===== config.mk =====
export PLATFORM = asap7
export DESIGN_NAME = xpmwrap_sdpram_rdarb
export DESIGN_NICKNAME = d
export VERILOG_FILES = /design/src/rtl/xpmwrap_sdpram_rdarb.sv
export SDC_FILE = /design/constraint.sdc
export NUM_CORES = 1
export LEC_CHECK = 0
export ABC_AREA = 1
export BUFFER_PORTS_ARGS = -buffer_cell BUFx3_ASAP7_75t_R
export CORE_MARGIN = 1
export CORE_UTILIZATION = 35
export CORNER = TC
export CTS_CLUSTER_SIZE = 14
export DETAILED_ROUTE_END_ITERATION = 10
export GPL_TIMING_DRIVEN = 0
export HOLD_SLACK_MARGIN = 6.0
export PLACE_DENSITY = 0.86
export SETUP_SLACK_MARGIN = 20.0
export SYNTH_ARGS = -nofsm -noshare
export SYNTH_HDL_FRONTEND = slang
export SYNTH_SLANG_ARGS = --single-unit

===== constraint.sdc =====
# times in ps, capacitances in fF
create_clock -name clkb -period 333 [get_ports clkb]
set_input_delay 66.6 -clock clkb [delete_from_list [all_inputs] [get_ports clkb]]
set_output_delay 66.6 -clock clkb [all_outputs]
set_load 5 [all_outputs]

===== src/rtl/xpmwrap_sdpram_rdarb.sv =====
// Round-robin read arbiter for port B of xpmwrap_sdpram. It issues one read per
// cycle and routes the returning doutb word back to whichever requester issued it.
module xpmwrap_sdpram_rdarb #(
  parameter int ADDR_WIDTH_B      = 6,
  parameter int READ_DATA_WIDTH_B = 32,
  parameter int READ_LATENCY_B    = 2
) (
  input  logic                         clkb,
  input  logic                         rstb,
  input  logic                         req0_valid,
  output logic                         req0_ready,
  input  logic [ADDR_WIDTH_B-1:0]      req0_addr,
  input  logic                         req1_valid,
  output logic                         req1_ready,
  input  logic [ADDR_WIDTH_B-1:0]      req1_addr,
  output logic                         rsp0_valid,
  output logic                         rsp1_valid,
  output logic [READ_DATA_WIDTH_B-1:0] rsp_data,
  output logic                         busy,
  output logic                         mem_enb,
  output logic [ADDR_WIDTH_B-1:0]      mem_addrb,
  output logic                         mem_regceb,
  input  logic [READ_DATA_WIDTH_B-1:0] mem_doutb
);
  localparam int L = READ_LATENCY_B;

  logic         prio;
  logic         gnt_any;
  logic         gnt_id;
  logic [L:1]   vld_pipe;
  logic [L:1]   id_pipe;

  // Requester 1 wins when it is the only one asking, or under contention when prio is 1.
  always_comb begin
    gnt_any = !rstb && (req0_valid || req1_valid);
    gnt_id  = (req0_valid && req1_valid) ? prio : req1_valid;
  end

  assign req0_ready = gnt_any && !gnt_id && req0_valid;
  assign req1_ready = gnt_any &&  gnt_id && req1_valid;
  assign mem_enb    = gnt_any;
  assign mem_addrb  = !gnt_any ? '0 : (gnt_id ? req1_addr : req0_addr);
  assign mem_regceb = 1'b1;

  always_ff @(posedge clkb) begin
    if (rstb) begin
      prio     <= 1'b0;
      vld_pipe <= '0;
      id_pipe  <= '0;
    end else begin
      if (gnt_any) prio <= !gnt_id;
      vld_pipe[1] <= gnt_any;
      id_pipe[1]  <= gnt_id;
      for (int k = 2; k <= L; k++) begin
        vld_pipe[k] <= vld_pipe[k-1];
        id_pipe[k]  <= id_pipe[k-1];
      end
    end
  end

  // While reset is held, the stages may still contain reads that are being discarded. Mask them.
  assign rsp0_valid = !rstb && vld_pipe[L] && !id_pipe[L];
  assign rsp1_valid = !rstb && vld_pipe[L] &&  id_pipe[L];
  assign rsp_data   = mem_doutb;
  assign busy       = !rstb && (|vld_pipe);
endmodule

# Yosys cells after proc, flatten, opt, wreduce, memory -nomap -nowiden
# Index checks and enable logic that the tools add are counted.
# classes
n_mux,3
n_reduce_logical,15
# op_table
cell,n
$mux W6,2
$logic_and A1 B1 Y1,10
$logic_not A1 Y1,3
$reduce_or A2 Y1,1
$logic_or A1 B1 Y1,1
$mux W1,1
# word_totals
reg_bits,5
input_bits,48
out_inout_bits,45
elab_cells,21

# Logic depth before layout (Yosys ltp)
# logic_depth
ltp_word,5
ltp_mapped,5
ltp_nobuf,3

# Worst setup path after synthesis
# No wires, ideal clock.
# synth_timing
path_type,in2out
startpoint,in req1_valid
endpoint,out mem_addrb[0]
arrival_time_ps,172.4
required_time_ps,266.4
slack_ps,94.0
path_stages,5
n_path_buf,2
path_cell_list,BUFx12f INVx8 AO21x1 BUFx6f AOI21x1
# synth_via
elab_chain_cells,4
elab_cells_between_ends,6
cone_classes,3 x mux; 3 x reduce/logical
# synth_rtl
item,line,source
"start, declared",13,"input logic req1_valid,"
$logic_and A1 B1 Y1,36,gnt_id = (req0_valid && req1_valid) ? prio : req1_valid;
$mux W1,36,
$mux W6,42,assign mem_addrb = !gnt_any ? '0 : (gnt_id ? req1_addr : req0_addr);
$mux W6 (*),42,
"end, declared",21,"output logic [ADDR_WIDTH_B-1:0] mem_addrb,"
# Every way passes the cells marked *; elsewhere a longest branch is shown, timed or not.

# Worst setup path in the final report
# layout_timing
startpoint,reg prio
endpoint,out req0_ready
# layout_via
elab_chain_cells,4
# layout_rtl
item,line,source
"start, declared",27,logic prio;
"start signal, assigned",51,if (gnt_any) prio <= !gnt_id;
$mux W1,36,
$logic_not A1 Y1,39,assign req0_ready = gnt_any && !gnt_id && req0_valid;
$logic_and A1 B1 Y1 (2 in series),39,
"end, declared",11,"output logic req0_ready,"
# No other way between the ends.

==> impl_results.rst <==
.. list-table::
   :header-rows: 1

   * - Metric
     - Value
   * - Run status
     - completed
   * - Starting density of the core
     - 0.358
   * - Post-route minimum period
     - approximately 270 ps
   * - Maximum frequency from static timing analysis
     - around 3600 MHz
   * - Worst stage delay on the critical path
     - 65 ps
   * - 1st-iter DRT viols
     - 3
   * - M4 wire len
     - 45 um
   * - Endpoint class of the critical path
     - output port
   * - Slowest CP cell
     - DFFHQNx1
   * - Number of cells upsized or downsized after cts
     - 0
   * - Pin count of the biggest net entering global routing
     - 11
   * - Final count of hold timing violations
     - 0
   * - Critical path, cell by cell
     - AND2x2 -> NOR2x1 -> NOR2x1 -> BUFx3
   * - Number of rows in the core area
     - 18
   * - First-pass GRT wire length
     - 385 um
   * - Total routing resource utilization after global routing
     - 0.0619
   * - Share of final-layout standard cells stronger than drive strength 1
     - 0.699
   * - Clk_skew
     - 1.78 ps
   * - Critical path buffers and inverters
     - 1
   * - Final Max Tran Viols
     - 0
   * - Maximum net fanout on the critical path
     - 7
   * - Number of setup buffers added after CTS
     - 0
   * - Detailed-route via count
     - 847
   * - WL per Instance
     - 1.34 um
   * - Kind of cell adding the most delay to the critical path
     - simple AND/OR/NAND/NOR gates
   * - Cell repeated most along the worst path
     - NOR2x1
   * - First-pass detailed-route iteration total
     - 3
   * - Die footprint
     - 48.2 um^2
   * - Post-layout util
     - 0.627
   * - Die boundary width
     - 6.94 um
   * - Hold buffer count at cts
     - 0
   * - Setup slack of the most critical reg-to-reg path
     - 176 ps
   * - Maximum vdd ir drop
     - 2400 uV
   * - Post-synthesis register bit count
     - 5
   * - Total half-perimeter wirelength after legalization and detailed placement
     - 233 um
   * - Number of placed I/O pins
     - 93
   * - Vias in the first global route
     - 977
   * - Final WL
     - 240 um
   * - Setup repair after global routing missed its margin
     - no
   * - Clock latency reported for the late side of the worst-skew pair
     - 35 ps
   * - Synth-to-layout area growth
     - 75.0%
   * - Count of mapped cells out of synthesis
     - 81
   * - Antenna fix cells
     - 0
   * - Netlist Area Pre-Place
     - 8.56 um^2
   * - Fill cell count
     - between 150 and 200
   * - Type of the tightest min-delay check
     - input pin to flop
   * - Aggregate negative setup slack
     - 0 ps
   * - Final setup vio count
     - 0
   * - Critical Setup Path Class
     - flop to output port
   * - Input/output buffers
     - 58
   * - Worst endpoint required time
     - 266 ps
   * - Portion of the post-synthesis area used by sequential elements
     - 0.170
   * - DRC errors left
     - 0
   * - Bufs on Longest Clock Path
     - 2
   * - Average via count per standard cell
     - 4.73
   * - M3 wire length
     - 90 um
   * - Cell at the root of the clock tree
     - BUFx2
   * - Number of warning messages in the yosys log
     - 1
   * - Slew at the pin with the worst max-slew slack
     - 55.5 ps
   * - Mean cell area of the mapped netlist
     - approximately 0.11 um^2
   * - CTS H-Tree Depth
     - 1
   * - Number of clock sinks
     - 5
   * - Relative slew margins
     - 0.827
   * - Portion of the clock cycle consumed by the worst path in the final layout
     - 0.825
   * - Critical Path Source Type
     - flop
   * - Count of cell types in the netlist
     - 15
   * - Floorplan core area
     - 23.9 um^2
   * - Arrival time reported for the critical path endpoint
     - about 210 ps
   * - Leakage
     - roughly 14 nW
   * - Max-cap violations
     - 0
   * - Clk pin slew, worst setup/hold paths
     - 13 ps
   * - Syn Nets
     - 129
   * - GPL Wtd Cong
     - 0.499
   * - Final Net Count
     - around 190
   * - Detailed-routing wirelength on M2
     - roughly 70 um
   * - Die height
     - 6.94 um
   * - Remaining global-route overflow
     - 0
   * - Clock tree from TritonCTS
     - done
   * - Power Density
     - slightly above 6000 nW/um^2
   * - Number of nets with antenna violations after routing
     - 0
   * - CTS Buf Count
     - 3
   * - Sum of internal, switching and leakage power
     - 0.0919 mW
## final cells by class
class / count / area, um^2 / share of cell area
timing repair buffer: 58 / 5.07 / 0.339
tie: 1 / 0.0437 / 0.00292
tap: 36 / 1.05 / 0.0701
sequential: 5 / 1.46 / 0.0974
multi-input combinational: 33 / 3.83 / 0.256
inverter: 7 / 0.408 / 0.0273
buffer: 35 / 2.81 / 0.188
clock buffer: 4 / 0.292 / 0.0195
## flip-flops by register name, indices dropped and copies added, names as in the netlist
name and count:
prio 1, id_pipe 2, vld_pipe 2
## where the power goes
part / internal, mW / leakage, nW / switching [mW]
Combinational: 0.0238 / 12.3 / 0.0292
Sequential: 0.0189 / 1.13 / 0.000743
Clock: 0.0120 / 0.273 / 0.00722
Total: 0.0548 / 13.7 / 0.0371
## synthesized netlist by cell type (all sizes together)
| master | count | area (um^2) |
|---|---|---|
| BUF | 35 | 2.81 |
| INV | 7 | 0.408 |
| NAND3 | 7 | 1.12 |
| OAI21 | 7 | 0.816 |
| AOI21 | 6 | 0.700 |
| DFFHQN | 5 | 1.46 |
| NOR2 | 5 | 0.437 |
| AND3 | 4 | 0.350 |
| AO21 | 2 | 0.175 |
| AND2 | 1 | 0.0875 |
| NAND2 | 1 | 0.146 |
| TIEHI | 1 | 0.0437 |
## cells by family after synthesis
| kind of cell | Yosys count | share of synthesized area |
|---|---|---|
| buf+inv | 42 | 0.376 |
| simple gates | 18 | 0.250 |
| compound gates | 15 | 0.198 |
| flops | 5 | 0.170 |
| other cells | 1 | 0.00511 |
## metal layers
layer,GRT usage,share of wire
M3,0.103,0.38
M7,0,0
M4,0.0621,0.19
M6,0,0
M2,0.0967,0.29
M5,0.0522,0.14
## final timing paths
path | from | end | cells after the start
setup reg to reg | prio | prio | 3
hold / removal | rstb | id_pipe[2] | 2
hold reg to reg | id_pipe[1] | id_pipe[2] | 1
setup / recovery | prio | req0_ready | 4
## placed cells by master, fill, tap and decap left out
cell type	instances
BUFx3	58
BUFx2	37
NAND3x1	7
OAI21x1	7
INVx1	6
AOI21x1	6
NOR2x1	5
DFFHQNx1	5
AND3x1	4
AO21x1	2
BUFx12f	1
INVx8	1
BUFx6f	1
AND2x2	1
NAND2x2	1
TIEHIx1	1
## per-stage QoR
stage | std cells | setup slack (ps) | hold WS (ps) | instance area (um^2)
6_report | 179 | 58.3 | 44.2 | 15.0
5_1_grt | 179 | 50.0 | 44.2 | 15.0
4_1_cts | 179 | 58.6 | 44.1 | 15.0
3_5_place_dp | 175 | 78.1 | 50.2 | 14.7
3_3_place_gp | 175 | 81.7 | 48.3 | 14.7
2_1_floorplan | 81 | 94.0 | 47.7 | 8.56
Note: power is estimated with default switching activity, not from simulation.
